<file path="config.mk">
export PLATFORM = ihp-sg13g2
export DESIGN_NAME = nonce_tx_queue
export DESIGN_NICKNAME = d
export VERILOG_FILES = /design/src/rtl/nonce_q_pkg.sv /design/src/rtl/nonce_fifo_mem.sv /design/src/rtl/nonce_tx_queue.sv
export SDC_FILE = /design/constraint.sdc
export NUM_CORES = 1
export LEC_CHECK = 0
export BUFFER_PORTS_ARGS = -buffer_cell sg13g2_buf_2
export CORE_UTILIZATION = 47
export CTS_CLUSTER_DIAMETER = 150
export DETAILED_ROUTE_END_ITERATION = 8
export GPL_ROUTABILITY_DRIVEN = 0
export PLACE_DENSITY = 0.76
export SETUP_SLACK_MARGIN = 0.02
export SLEW_MARGIN = 40
export SYNTH_ARGS = -nofsm -noshare
export SYNTH_HDL_FRONTEND = slang
export SYNTH_HIERARCHICAL = 1
export SYNTH_SLANG_ARGS = --single-unit
</file>
<file path="constraint.sdc">
create_clock -name clk -period 2.3 [get_ports clk]
set_clock_uncertainty 0.2 [all_clocks]
set_input_delay 0.115 -clock clk [delete_from_list [all_inputs] [get_ports clk]]
set_output_delay 0.115 -clock clk [all_outputs]
set_load 0.02 [all_outputs]
</file>
<file path="src/rtl/nonce_q_pkg.sv">
// Shared types and widths for the golden-nonce transmit queue.
// Used by nonce_fifo_mem and nonce_tx_queue.
package nonce_q_pkg;

  localparam int NONCE_W = 32;
  localparam int OVF_W   = 8;

  typedef enum logic [1:0] {
    IDLE      = 2'd0,
    SEND      = 2'd1,
    WAIT_ACK  = 2'd2,
    WAIT_DONE = 2'd3
  } drain_e;

  function automatic logic [OVF_W-1:0] sat_inc(
    input logic [OVF_W-1:0] v
  );
    return (&v) ? v : v + 1'b1;
  endfunction

endpackage

</file>
<file path="src/rtl/nonce_fifo_mem.sv">
// Nonce FIFO storage: wrapping pointers, explicit level, registered full.
// Flush collapses the write pointer onto the read pointer.
module nonce_fifo_mem
  import nonce_q_pkg::*;
#(
  parameter int DEPTH_LOG2 = 3
) (
  input  logic                  clk,
  input  logic                  reset,
  input  logic                  push_i,
  input  logic                  pop_i,
  input  logic                  flush_i,
  input  logic [NONCE_W-1:0]    wdata_i,
  output logic [NONCE_W-1:0]    rdata_o,
  output logic [DEPTH_LOG2:0]   level_o,
  output logic                  full_o,
  output logic                  empty_o
);

  localparam int DEPTH = 1 << DEPTH_LOG2;
  localparam int LVL_W = DEPTH_LOG2 + 1;

  logic [NONCE_W-1:0]    mem_q [DEPTH];
  logic [DEPTH_LOG2-1:0] wptr_q, wptr_d;
  logic [DEPTH_LOG2-1:0] rptr_q, rptr_d;
  logic [LVL_W-1:0]      level_q, level_d;
  logic                  full_q, full_d;

  always_comb begin
    wptr_d  = wptr_q;
    rptr_d  = rptr_q;
    level_d = level_q;
    if (flush_i) begin
      wptr_d  = rptr_q;
      level_d = '0;
    end else begin
      if (push_i) wptr_d = wptr_q + 1'b1;
      if (pop_i)  rptr_d = rptr_q + 1'b1;
      unique case ({push_i, pop_i})
        2'b10:   level_d = level_q + 1'b1;
        2'b01:   level_d = level_q - 1'b1;
        default: level_d = level_q;
      endcase
    end
    full_d = (level_d == LVL_W'(DEPTH));
  end

  always_ff @(posedge clk or posedge reset) begin
    if (reset) begin
      wptr_q  <= '0;
      rptr_q  <= '0;
      level_q <= '0;
      full_q  <= 1'b0;
    end else begin
      wptr_q  <= wptr_d;
      rptr_q  <= rptr_d;
      level_q <= level_d;
      full_q  <= full_d;
    end
  end

  // Contents need no reset; level gates every read.
  always_ff @(posedge clk) begin
    if (push_i && !flush_i) mem_q[wptr_q] <= wdata_i;
  end

  assign rdata_o = mem_q[rptr_q];
  assign level_o = level_q;
  assign full_o  = full_q;
  assign empty_o = (level_q == '0);

endmodule

</file>
<file path="src/rtl/nonce_tx_queue.sv">
// Queues golden nonces from hub_core and drains them to serial_transmit.
// Optional NONCE_DEDUP_EN drops a strobe repeating the last accepted nonce.
module nonce_tx_queue
  import nonce_q_pkg::*;
#(
  parameter int DEPTH_LOG2  = 3,
  parameter int ACK_TIMEOUT = 15
) (
  input  logic                clk,
  input  logic                reset,
  input  logic [NONCE_W-1:0]  in_nonce,
  input  logic                in_send,
  output logic                in_busy,
  input  logic                flush,
  output logic [NONCE_W-1:0]  tx_word,
  output logic                tx_send,
  input  logic                tx_busy,
  output logic [DEPTH_LOG2:0] level,
  output logic [OVF_W-1:0]    overflow_cnt
);

  localparam int TMR_W = $clog2(ACK_TIMEOUT + 1);

  drain_e             state_q, state_d;
  logic [TMR_W-1:0]   timer_q, timer_d;
  logic [NONCE_W-1:0] word_q, word_d;
  logic               skip_q, skip_d;
  logic [OVF_W-1:0]   ovf_q;

  logic               full, empty, push, pop, dup, ovf_hit;
  logic [NONCE_W-1:0] head;

`ifdef NONCE_DEDUP_EN
  logic [NONCE_W-1:0] last_q;
  logic               last_vld_q;

  assign dup = last_vld_q && (in_nonce == last_q);

  always_ff @(posedge clk or posedge reset) begin
    if (reset) begin
      last_q     <= '0;
      last_vld_q <= 1'b0;
    end else if (flush) begin
      last_q     <= '0;
      last_vld_q <= 1'b0;
    end else if (push) begin
      last_q     <= in_nonce;
      last_vld_q <= 1'b1;
    end
  end
`else
  assign dup = 1'b0;
`endif

  // A pop frees the slot the same cycle, so a full queue still accepts.
  assign pop     = (state_q == WAIT_DONE) && !tx_busy && !skip_q && !flush;
  assign push    = in_send && !flush && !dup && (!full || pop);
  assign ovf_hit = in_send && !flush && !dup && full && !pop;

  nonce_fifo_mem #(
    .DEPTH_LOG2 (DEPTH_LOG2)
  ) u_mem (
    .clk     (clk),
    .reset   (reset),
    .push_i  (push),
    .pop_i   (pop),
    .flush_i (flush),
    .wdata_i (in_nonce),
    .rdata_o (head),
    .level_o (level),
    .full_o  (full),
    .empty_o (empty)
  );

  always_comb begin
    state_d = state_q;
    timer_d = timer_q;
    word_d  = word_q;
    skip_d  = skip_q;
    tx_send = 1'b0;
    unique case (state_q)
      IDLE: begin
        skip_d = 1'b0;
        if (!empty && !tx_busy && !flush) begin
          word_d  = head;
          state_d = SEND;
        end
      end
      SEND: begin
        tx_send = 1'b1;
        timer_d = '0;
        state_d = WAIT_ACK;
      end
      WAIT_ACK: begin
        if (tx_busy) begin
          state_d = WAIT_DONE;
        end else if (timer_q == TMR_W'(ACK_TIMEOUT)) begin
          state_d = IDLE;
        end else begin
          timer_d = timer_q + 1'b1;
        end
      end
      WAIT_DONE: begin
        if (!tx_busy) state_d = IDLE;
      end
      default: state_d = IDLE;
    endcase
    // The in-flight word left the queue with the flush; never pop it.
    if (flush && state_q != IDLE) skip_d = 1'b1;
  end

  always_ff @(posedge clk or posedge reset) begin
    if (reset) begin
      state_q <= IDLE;
      timer_q <= '0;
      word_q  <= '0;
      skip_q  <= 1'b0;
      ovf_q   <= '0;
    end else begin
      state_q <= state_d;
      timer_q <= timer_d;
      word_q  <= word_d;
      skip_q  <= skip_d;
      if (ovf_hit) ovf_q <= sat_inc(ovf_q);
    end
  end

  assign tx_word      = word_q;
  assign in_busy      = full;
  assign overflow_cnt = ovf_q;

endmodule

</file>
==> results of run 1 <==
## cell usage in the layout (no fill, tap or decap), types with 10 or more instances in the layout
master | Yosys | layout
mux2_1 | 324 | 324
dfrbpq_1 | 314 | 314
tiehi | 1 | 256
buf_2 | 17 | 105
buf_1 | 46 | 68
mux4_1 | 64 | 64
buf_16 | 0 | 41
dlygate4sd3_1 | 0 | 36
nand2_1 | 14 | 14
nor2_1 | 12 | 12
buf_8 | 16 | 12
inv_1 | 11 | 11
nand3_1 | 10 | 10
## sequential cells by signal (all words and copies together) (netlist names)
register / flops
timer_q: 4
skip_q: 1
u_mem/level_o: 4
overflow_cnt: 8
state_q: 2
u_mem/full_o: 1
u_mem/rptr_q: 3
u_mem/wptr_q: 3
tx_word: 32
u_mem/mem_q: 256
## power by group through the flow
stage	sequential (mW)	clock [mW]	combinational, mW
2_1_floorplan	9.73	0	2.74
3_3_place_gp	9.76	0	3.52
3_5_place_dp	9.79	0	3.55
4_1_cts	9.74	4.45	3.62
5_1_grt	9.84	4.63	3.84
6_report	9.72	4.42	3.58
## what timing repair did
action / 4_1_cts / 5_1_grt
hold endpoints to repair: 270 / 0
endpoints found under the setup margin: 0 / 0
hold buffers: 36 / 0
## routing by layer
layer	GRT usage, %	vias to the layer above	part of all wire, %
Metal3	12.2	28	44
Metal5	0	-	0.0073
Metal1	-	4250	-
Metal4	0	2	0.47
Metal2	18.0	3503	55
## cells by family after synthesis
group                  count (synthesis)  share of synthesized area [%]
flip-flops                           314                           59.2
multiplexers                         391                           32.2
other                                  1                         0.0279
AND/OR/NAND/NOR                       73                           2.73
XOR/XNOR                              10                          0.559
AO/OA/AOI/OAI                         25                          0.963
buffers and inverters                103                           4.29
## final timing paths
path	depth (start not counted)	from	end	slack, ns
max	11	tx_busy	u_mem/mem_q[7][28]$_DFFE_PP_	0.36
min	1	tx_word[31]$_DFFE_PP0P_	tx_word[31]$_DFFE_PP0P_	0.11
max reg2reg	9	state_q[0]$_DFFE_PP0P_	u_mem/mem_q[7][28]$_DFFE_PP_	0.37
min reg2reg	1	tx_word[31]$_DFFE_PP0P_	tx_word[31]$_DFFE_PP0P_	0.11
max in group asynchronous	5	reset	tx_word[0]$_DFFE_PP0P_	0.97
min in group asynchronous	3	reset	u_mem/level_o[2]$_DFF_PP0_	0.27
## area by class of cell
class | count | area, um2
fillers | 2603 | 23100
tie cells | 256 | 1860
clock buffers | 50 | 2070
flip-flops and latches | 314 | 15400
repair buffers | 213 | 2120
multi-input cells | 499 | 9480
inverters | 11 | 59.9
## stage by stage
step           worst slack (ns)  std cells  util (%)
2_1_floorplan             0.569       1172         -
3_5_place_dp              0.382       1257      52.3
6_report                  0.362       1343      57.2
4_1_cts                   0.356       1343      57.2
5_1_grt                   0.210       1343      57.2
3_3_place_gp              0.430       1257      52.3
==> metrics.md, run 1 <==
| Metric | Value |
|---|---|
| # setup viols final | `0` |
| Yosys top cell by area | `dfrbpq_1` |
| Reg clk slew, reported paths | `0.03 ns` |
| CTS tree | `done` |
| Worst Setup End Kind | `register` |
| ANT cells | `0` |
| Clock group share of total power | `24.9%` |
| Clock sink count | `about 310` |
| Ys Warns | `4` |
| RSZ-0062 raised after global routing | `false` |
| PortBufs | `82` |
| Pins over their fanout limit | `0` |
| Root buf cell | `buf_8` |
| Starting DRT DRC Count | `around 260` |
| Most common library cells after synthesis | `mux2_1, dfrbpq_1, mux4_1` |
| Initial antenna violation count | `0` |
| Die Span Y | `270 um` |
| WS Path Type | `in2reg` |
| Hold Crit Class | `reg2reg` |
| FF+latch count, synth | `roughly 310` |
| Max Fclk | `around 520 MHz` |
| Endpoints failing hold | `0` |
| Final worst path period need | `roughly 1.9 ns` |
| Part of the power in combinational logic | `between 20% and 30%` |
| Power Density | `between 500 and 600 mW/mm2` |
| Worst Max-Slew Pin Slew | `0.414 ns` |
| Initial Util | `between 40% and 50%` |
| Total GRT Usage | `~7.4%` |
| CP Buf/Inv Count | `4` |
| Clock Latency Late Sink | `between 0.3 and 0.4 ns` |
| WL Metal2 | `22600 um` |
| Metal4 Wirelength | `roughly 190 um` |
| Leak | `around 1700 nW` |
| Post-synthesis sequential area ratio | `roughly three fifths` |
| Total routed wirelength | `approximately 41000 um` |
| Internal power | `between 10 and 15 mW` |
| Fin Setup TNS | `0 ns` |
| Max_cap viols | `0` |
| Num CTS Buffers | `49` |
| Routed Antenna Nets | `0` |
| P_sw | `between 3 and 4 mW` |
| Largest net degree at the start of global routing | `9` |
| Routed WL per cell | `just over 30 um` |
| Max clock buf depth | `3` |
| Syn avg cell area | `28.3 um2` |
| Row cnt | `61` |
| Top-count cell post-synth | `mux2_1` |
| Critical Path RT | `around 2.3 ns` |
| Sw Ratio | `about a fifth` |
| H-tree lvl count | `3` |
| Worst slew margin | `83.5%` |
| Ys flop type | `dfrbpq_1` |
| CP cell instances | `dlygate4sd3_1, buf_2, nor2b_1, nand2_1, a21oi_1, nand2_2, or2_1, nor3_2, buf_2, buf_2, mux2_1` |
| Synth cell types | `34` |
| Fin nets | `roughly 1400` |
| Grt ovf | `0` |
| Vias in the first global route | `a little under 9000` |
| Crit path max-delay cell type | `dlygate4sd3_1` |
| Post-DP HPWL | `~30000 um` |
| Crit path launch type | `input pin` |
| Area contributors post-synth | `dfrbpq_1, mux2_1, mux4_1` |
| Num ports | `a little over 80` |
| Max incr delay on CP | `roughly 0.37 ns` |
| Tap cells | `0` |
| Area delta synth->final | `19.2%` |
| Final hold slack | `around 0.11 ns` |
| Metal3 WL | `roughly 18000 um` |
| Synth top area share | `between 50% and 60%` |
| Routed via count | `between 7000 and 8000` |
| Pins Over Slew Limit | `0` |
| Crit path DAT | `1.92 ns` |
| DRT Pass-1 Iters | `4` |
| Fin area | `approximately 0.031 mm2` |
| Sequential Power Share | `~55%` |
| Status | `finished clean` |
| Crit path max-delay family | `buffers and inverters` |
| Cell Area, Synth | `approximately 0.026 mm2` |
| Design Power | `roughly 18 mW` |
| Max VDD drop | `around 8600 uV` |
| Residual DRC count | `0` |
| Period utilization | `a little over four fifths` |
| Post-cts resize count | `0` |
| Share of cells above drive strength 1 | `between 10% and 20%` |
| Via-per-instance ratio | `between 5 and 6` |
| First-pass GRT wire length | `about 64000 um` |
| Worst Path Max Fanout | `8` |
| Die Footprint | `about 0.073 mm2` |
| Syn Inst Count | `approximately 900` |
| Die Width | `270 um` |
| Setup bufs post-CTS | `0` |
| CP dominant cell by count | `buf_2` |
| Area of the core | `roughly 0.054 mm2` |
| Area after DPL | `around 0.028 mm2` |
No activity file was read; power rests on OpenSTA's default activity.
==> run 2, diff against run 1 <==
--- a/config.mk
+++ b/config.mk
@@ -5,6 +5,7 @@
 export SDC_FILE = /design/constraint.sdc
 export NUM_CORES = 1
 export LEC_CHECK = 0
+export ABC_AREA = 1
 export BUFFER_PORTS_ARGS = -buffer_cell sg13g2_buf_2
 export CORE_UTILIZATION = 47
 export CTS_CLUSTER_DIAMETER = 150
==> constraint.sdc (replaced) <==
create_clock -name clk -period 1.8 [get_ports clk]
set_clock_uncertainty 0.2 [all_clocks]
set_input_delay 0.09 -clock clk [delete_from_list [all_inputs] [get_ports clk]]
set_output_delay 0.09 -clock clk [all_outputs]
set_load 0.02 [all_outputs]
==> run 2 against run 1 <==
  * Non-clock buffer count grew 93
  * Critical path depth increased by 2
  * Count of clock-buffer cells in the layout is the same
  * Wire length increased by 22%
  * Clock power rose by 27%
  * Largest cell class unchanged
==> metrics.md, run 2 <==
| Metric | Value |
|---|---|
| Max VDD drop | `22200 uV (+160%)` |
| Fin nets | `2011 (+46%)` |
| Share of cells above drive strength 1 | `13.1% (+0.49 points)` |
| Leak | `1760 nW (+5.3%)` |
| Worst Path Max Fanout | `8 (unchanged)` |
| WS Path Type | `in2reg` |
| RSZ-0062 raised after global routing | `true` |
| Status | `finished clean` |
| Num ports | `83 (unchanged)` |
| Grt ovf | `0 (unchanged)` |
| Most common cell after layout, fill and taps aside | `dfrbpq_1` |
| Endpoints failing hold | `0 (unchanged)` |
| Synth top area share | `56.8% (-2.4 points)` |
| ANT cells | `0 (unchanged)` |
| Post-DP HPWL | `37800 um (+24%)` |
| Dpl ws | `0.0476 ns (-0.334 ns)` |
| Hold Crit Class | `reg2reg` |
| Placed cell count | `1884 (+50%)` |
| Max Fclk | `588 MHz` |
| Pins over their fanout limit | `0 (unchanged)` |
| Num CTS Buffers | `49 (unchanged)` |
| Yosys top cell by area | `dfrbpq_1` |
| Clock Latency Late Sink | `0.30 ns (about the same)` |
| Syn avg cell area | `18.5 um2 (-35%)` |
| Ys Warns | `4 (unchanged)` |
| Crit path DAT | `1.66 ns (-0.26 ns)` |
| Via-per-instance ratio | `5.76 (-0.66%)` |
| Commonest cells after routing, fill and taps aside | `dfrbpq_1, tiehi, nand2_1` |
| First-pass GRT wire length | `78200 um (+23%)` |
| Die Footprint | `0.0756 mm2 (+3.7%)` |
| Max clock buf depth | `3 (unchanged)` |
| Post-synthesis sequential area ratio | `56.8% (-2.4 points)` |
| Cell Area, Synth | `0.0271 mm2 (+4.2%)` |
| Residual DRC count | `0 (unchanged)` |
| Largest Register | `u_mem/mem_q` |
| # setup viols final | `0 (unchanged)` |
| Root buf cell | `buf_8` |
| Worst slew margin | `90.4% (+6.9 points)` |
| Pins Over Slew Limit | `0 (unchanged)` |
| Clock sink count | `314 (unchanged)` |
| Initial Util | `47.5% (-0.54 points)` |
| Routed WL per cell | `25.4 um (-17%)` |
| Design Power | `25.9 mW (+46%)` |
| Slack of the critical path | `0.0983 ns (-0.264 ns)` |
| Final worst path period need | `~1.7 ns` |
| Total routed wirelength | `50000 um (+22%)` |
| Area delta synth->final | `18.3%` |
| Starting DRT DRC Count | `665 (+160%)` |
| CTS tree | `done` |
| Area contributors post-synth | `dfrbpq_1, o21ai_1, nand2_1` |
| Crit path launch type | `input pin` |
| H-tree lvl count | `3 (unchanged)` |
| RR Startpoint | `state_q[1]$_DFFE_PP0P_` |
| Hold Crit Start | `u_mem/mem_q[6][19]$_DFFE_PP_` |
| Syn Inst Count | `1465 (+60%)` |
| Tap cells | `0 (unchanged)` |
| Max reg flops | `256 (unchanged)` |
| Routed via count | `11400 (+46%)` |
| Largest net degree at the start of global routing | `9 (unchanged)` |
| Reg clk slew, reported paths | `0.02 ns (about the same)` |
| Ys flop type | `dfrbpq_1` |
| Period utilization | `between 90% and 100%` |
| Final hold slack | `0.0869 ns (-0.0263 ns)` |
| FF+latch count, synth | `314 (unchanged)` |
| Total GRT Usage | `8.53% (+1.1 points)` |
| Max_cap viols | `0 (unchanged)` |
| Worst Setup End Kind | `register` |
| Worst Max-Slew Pin Slew | `0.242 ns (-0.172 ns)` |
| Vias in the first global route | `11700 (+32%)` |
| Die Span Y | `275 um (+1.8%)` |
| Row cnt | `63 (+3.3%)` |
| Most common library cells after synthesis | `dfrbpq_1, nand2_1, o21ai_1` |
| Routed Antenna Nets | `0 (unchanged)` |
| Synth cell types | `33 (-2.9%)` |
| Layout Utilization | `56.2% (-1.1 points)` |
| Worst Setup SP | `flush` |
| PortBufs | `82 (unchanged)` |
| Top-count cell post-synth | `dfrbpq_1` |
| Post-Layout Cell Count | `1973 (+47%)` |
| Initial antenna violation count | `0 (unchanged)` |
| DRT Pass-1 Iters | `5 (+1)` |
| Area of the core | `0.0570 mm2 (+5.4%)` |
| Die Width | `275 um (+1.8%)` |
| Critical Path RT | `1.76 ns (-0.52 ns)` |
| Power Density | `808 mW/mm2 (+41%)` |
run 2: changes by cell type after synthesis, sizes merged, moves of 26 or more:
cell and delta:
a21oi +129, a221oi +47, a22oi +26, inv +81, mux2 -277, mux4 -64
nand2 +223, nand2b +46, nand3 +26, nor2 +106, o21ai +189
run 2: through the flow:
| stage | TNS [ns] | cell area, um2 |
|---|---|---|
| finish | 0 | 32000 |
| global route | -0.0107 | 32000 |
| CTS | 0 | 31800 |
| detailed placement | 0 | 29200 |
| global placement | 0 | 29200 |
| floorplan | 0 | 28900 |
run 2: path summary, 6_finish.rpt:
kind / end / slack, ns / cells after the start
max: u_mem/mem_q[6][16]$_DFFE_PP_ / 0.1 / 13
min: u_mem/mem_q[6][19]$_DFFE_PP_ / 0.09 / 2
max reg2reg: u_mem/mem_q[6][16]$_DFFE_PP_ / 0.13 / 12
min reg2reg: u_mem/mem_q[6][19]$_DFFE_PP_ / 0.09 / 2
max in group asynchronous: overflow_cnt[2]$_DFFE_PP0P_ / 0.63 / 5
min in group asynchronous: u_mem/full_o$_DFF_PP0_ / 0.31 / 3
run 2: kinds of logic after synthesis:
family                    after synthesis  synth area share, %
AOI/OAI and AO/OA                     426                 15.6
xor gates and xnor gates                8                0.429
buffers and inverters                 195                 9.82
DFF                                   314                 56.8
muxes                                  50                 3.35
other                                   1               0.0268
and+or+nand+nor                       471                 14.0
run 2: worst max-delay path, cell delays in order:
cell	delay [ns]
dlygate4sd3_1	0.36
buf_2	0.11
nor2_2	0.06
nand3_1	0.12
a21oi_2	0.10
inv_2	0.05
nor2_2	0.11
inv_2	0.06
nor2_2	0.14
nand2b_2	0.11
buf_4	0.13
buf_2	0.12
o21ai_1	0.11
run 2: power by group:
group          switching, mW  total, mW  internal [mW]
logic                   3.15       5.64           2.49
clock network           1.96       5.63           3.67
registers               1.07       14.6           13.5
total                   6.18       25.9           19.7
run 2: timing repair:
item | in CTS | in global routing
endpoints found under the hold margin | 266 | 0
gates resized for setup | 0 | 52
setup buffers | 0 | 2
setup endpoints to repair | 0 | 193
hold buffers | 37 | 0
run 2: per-layer routing:
layer,routed length [um],up-vias,GRT usage [%]
Metal4,1250,0,0.0340
Metal5,0,-,0
Metal2,26400,5145,21.1
Metal1,-,5994,-
Metal3,22400,219,13.7
run 2: cell type report:
class | instances | area, um2
inverters | 92 | 517
flip-flops and latches | 314 | 15400
clock buffers | 50 | 2070
tie cells | 256 | 1860
fillers | 3027 | 25000
repair buffers | 306 | 3150
multi-input cells | 955 | 9050
==> run 3, diff against run 2 <==
--- a/config.mk
+++ b/config.mk
@@ -5,7 +5,7 @@
 export SDC_FILE = /design/constraint.sdc
 export NUM_CORES = 1
 export LEC_CHECK = 0
-export ABC_AREA = 1
+export ABC_AREA = 0
 export BUFFER_PORTS_ARGS = -buffer_cell sg13g2_buf_2
 export CORE_UTILIZATION = 47
 export CTS_CLUSTER_DIAMETER = 150
==> run 3 against run 2 <==
  * Die area down 3.5%
  * Utilization rose by 2.0 points
  * First-iteration DRC count down 67%
  * Via count down 29%
  * Wire length down 17%
  * Cell count decreased by 31%
  * Final area decreased by 1.7%
  * Power is 12% lower
  * Worst setup slack worse by 0.0038 ns
  * Critical path depth fell by 1
  * Highest routed layer unchanged
  * Fmax is 0.22% lower
  * Critical endpoint is now u_mem/mem_q[4][27]$_DFFE_PP_
==> metrics.md, run 3 (same netlist as run 1, synthesis figures left out) <==
| Metric | Value |
|---|---|
| WS Path Type | `in2reg` |
| Num ports | `83 (unchanged)` |
| Via-per-instance ratio | `5.90 (+2.6%)` |
| Routed via count | `8017 (-29%)` |
| Crit path max-delay cell type | `dlygate4sd3_1` |
| Worst Setup End Kind | `register` |
| Final hold slack | `0.0335 ns (-0.0534 ns)` |
| Endpoints failing hold | `0 (unchanged)` |
| Commonest cells after routing, fill and taps aside | `mux2_1, dfrbpq_1, tiehi` |
| Largest net degree at the start of global routing | `9 (unchanged)` |
| First-pass GRT wire length | `64900 um (-17%)` |
| PortBufs | `82 (unchanged)` |
| Clock sink count | `314 (unchanged)` |
| Num CTS Buffers | `49 (unchanged)` |
| H-tree lvl count | `3 (unchanged)` |
| Total routed wirelength | `41600 um (-17%)` |
| DRT Pass-1 Iters | `4 (-1)` |
| Row cnt | `61 (-3.2%)` |
| Die Footprint | `0.0730 mm2 (-3.5%)` |
| Dpl ws | `0.0126 ns (-0.0350 ns)` |
| Max_cap viols | `0 (unchanged)` |
| Leak | `1660 nW (-6.2%)` |
| Root buf cell | `buf_8` |
| Tap cells | `0 (unchanged)` |
| WP depth | `12 (-1)` |
| Internal power | `18.4 mW (-6.4%)` |
| Residual DRC count | `0 (unchanged)` |
| Initial Util | `48.0% (+0.54 points)` |
| Clock group share of total power | `24.7% (+2.9 points)` |
| Part of the power in combinational logic | `20.7% (-1.1 points)` |
| Max incr delay on CP | `0.39 ns (+0.03 ns)` |
| Vias in the first global route | `8974 (-23%)` |
| Die Span Y | `270 um (-1.8%)` |
| Worst Max-Slew Pin Slew | `0.374 ns (+0.132 ns)` |
| Crit path DAT | `1.69 ns (+0.03 ns)` |
| Routed Antenna Nets | `0 (unchanged)` |
| Die Width | `270 um (-1.8%)` |
| Register area | `0.0154 mm2 (about the same)` |
| Initial antenna violation count | `0 (unchanged)` |
| Critical Path RT | `1.78 ns (+0.02 ns)` |
| Grt ovf | `0 (unchanged)` |
| Hold Crit Class | `in2reg` |
| CP cell instances | `buf_2, dlygate4sd3_1, nor2b_2, nand2_1, a21oi_2, buf_1, inv_1, nor3_2, nand3_1, buf_2, buf_1, mux2_1` |
| Max Fclk | `586 MHz (-0.22%)` |
| Worst R2R Path Depth | `10 (-2)` |
| Slack of the critical path | `0.0945 ns (-0.00378 ns)` |
| Sw Ratio | `18.8% (-5.1 points)` |
| End of the worst register-to-register path | `u_mem/mem_q[4][27]$_DFFE_PP_` |
| Fill count | `2568 (-15%)` |
| Status | `finished clean` |
| Pins Over Slew Limit | `0 (unchanged)` |
| Fin nets | `1396 (-31%)` |
| Max VDD drop | `9030 uV (-59%)` |
| Worst slew margin | `85.1% (-5.3 points)` |
| Post-DP HPWL | `30600 um (-19%)` |
| R2R setup slack | `0.11 ns (-0.02 ns)` |
| Most common cell after layout, fill and taps aside | `mux2_1` |
| Worst Setup SP | `tx_busy` |
| Total GRT Usage | `7.56% (-0.97 points)` |
| Area delta synth->final | `21.2%` |
| Clock Latency Late Sink | `0.31 ns (about the same)` |
| Power Density | `721 mW/mm2 (-11%)` |
| Final worst path period need | `1.71 ns (+0.00378 ns)` |
| Multi-input gate area | `0.00950 mm2 (+5.0%)` |
| P_sw | `4.27 mW (-31%)` |
| CTS tree | `done` |
| Crit path launch type | `input pin` |
| Starting DRT DRC Count | `221 (-67%)` |
| Routed WL per cell | `30.7 um (+21%)` |
| Share of cells above drive strength 1 | `15.5% (+2.4 points)` |
| Worst Path Max Fanout | `4 (-4)` |
| Period utilization | `94.7% (+0.21 points)` |
| Max clock buf depth | `3 (unchanged)` |
| CP Buf/Inv Count | `6 (unchanged)` |
| Area of the core | `0.0541 mm2 (-5.1%)` |
| Sequential Power Share | `54.6% (-1.8 points)` |
| Reg clk slew, reported paths | `0.03 ns (about the same)` |
| RR Startpoint | `state_q[1]$_DFFE_PP0P_` |
| Pins over their fanout limit | `0 (unchanged)` |
| Crit path max-delay family | `buffers and inverters` |
| RSZ-0062 raised after global routing | `true` |
| # setup viols final | `0 (unchanged)` |
| Crit path to | `u_mem/mem_q[4][27]$_DFFE_PP_` |
| Largest Register | `u_mem/mem_q` |
| ANT cells | `0 (unchanged)` |
| Max reg flops | `256 (unchanged)` |
[run 3: changes by cell type in the layout (fill, tap and decap cells not counted), moves of 64 or more]
cell | before | now
nor2_1 | 113 | 12
mux4_1 | 0 | 64
o21ai_1 | 198 | 9
buf_1 | 109 | 44
inv_1 | 85 | 11
mux2_1 | 50 | 324
a21oi_1 | 137 | 8
nand2_1 | 212 | 14
[run 3: power groups by stage]
stage                     Combinational (mW)  Clock [mW]  Sequential (mW)
final                                   4.69        5.61             12.4
after global routing                    5.01        5.91             12.5
after CTS                               4.72        5.66             12.4
after detailed placement                4.63           0             12.5
after global placement                  4.59           0             12.5
after floorplan                         3.50           0             12.4
[run 3: worst min-delay path, delay by kind of cell]
family,cells,cell delay (ns)
simple gates,1,0.05
compound gates,2,0.10
xor+xnor,1,0.10
buf+inv,2,0.16
[run 3: per-layer routing]
layer	track usage (%)	wire length, um
Metal5	0	0
Metal4	0	179
Metal3	12.5	18800
Metal2	18.3	22600
[run 3: final cells by class]
cell class / count / share of cell area (%)
Inverter: 11 / 0.190
Timing Repair Buffer: 228 / 8.33
Tie cell: 256 / 5.90
Multi-Input combinational cell: 499 / 30.2
Sequential cell: 314 / 48.8
Clock buffer: 50 / 6.58
[run 3: per-stage QoR]
step	utilization [%]	area (um2)	TNS, ns	std cells	power [mW]
detailed placement	53.0	28700	0	1263	17.1
CTS	58.0	31400	0	1351	22.8
global route	58.2	31500	-0.0181	1358	23.5
floorplan	-	27800	0	1172	15.9
finish	58.2	31500	0	1358	22.7
global placement	53.0	28700	0	1263	17.0
[run 3: worst min path at each step]
| stage | cells after the start | slack, ns | start | to |
|---|---|---|---|---|
| after floorplan | 2 | 0.009 | flush | skip_q$_DFFE_PP0P_ |
| after global placement | 1 | 0.10 | timer_q[2]$_DFFE_PP0P_ | timer_q[2]$_DFFE_PP0P_ |
| after detailed placement | 1 | 0.11 | u_mem/mem_q[2][15]$_DFFE_PP_ | u_mem/mem_q[2][15]$_DFFE_PP_ |
| after CTS | 5 | 0.01 | in_send | overflow_cnt[2]$_DFFE_PP0P_ |
| final | 6 | 0.03 | in_send | u_mem/wptr_q[0]$_DFFE_PP0P_ |
| after global routing | 6 | 0.02 | in_send | u_mem/wptr_q[0]$_DFFE_PP0P_ |
[run 3: repair_timing]
item | in CTS | in global routing
pin swaps | 1 | 5
endpoints found under the hold margin | 270 | 0
gates resized for setup | 2 | 7
hold buffers | 38 | 0
setup buffers | 0 | 7
setup endpoints to repair | 15 | 217
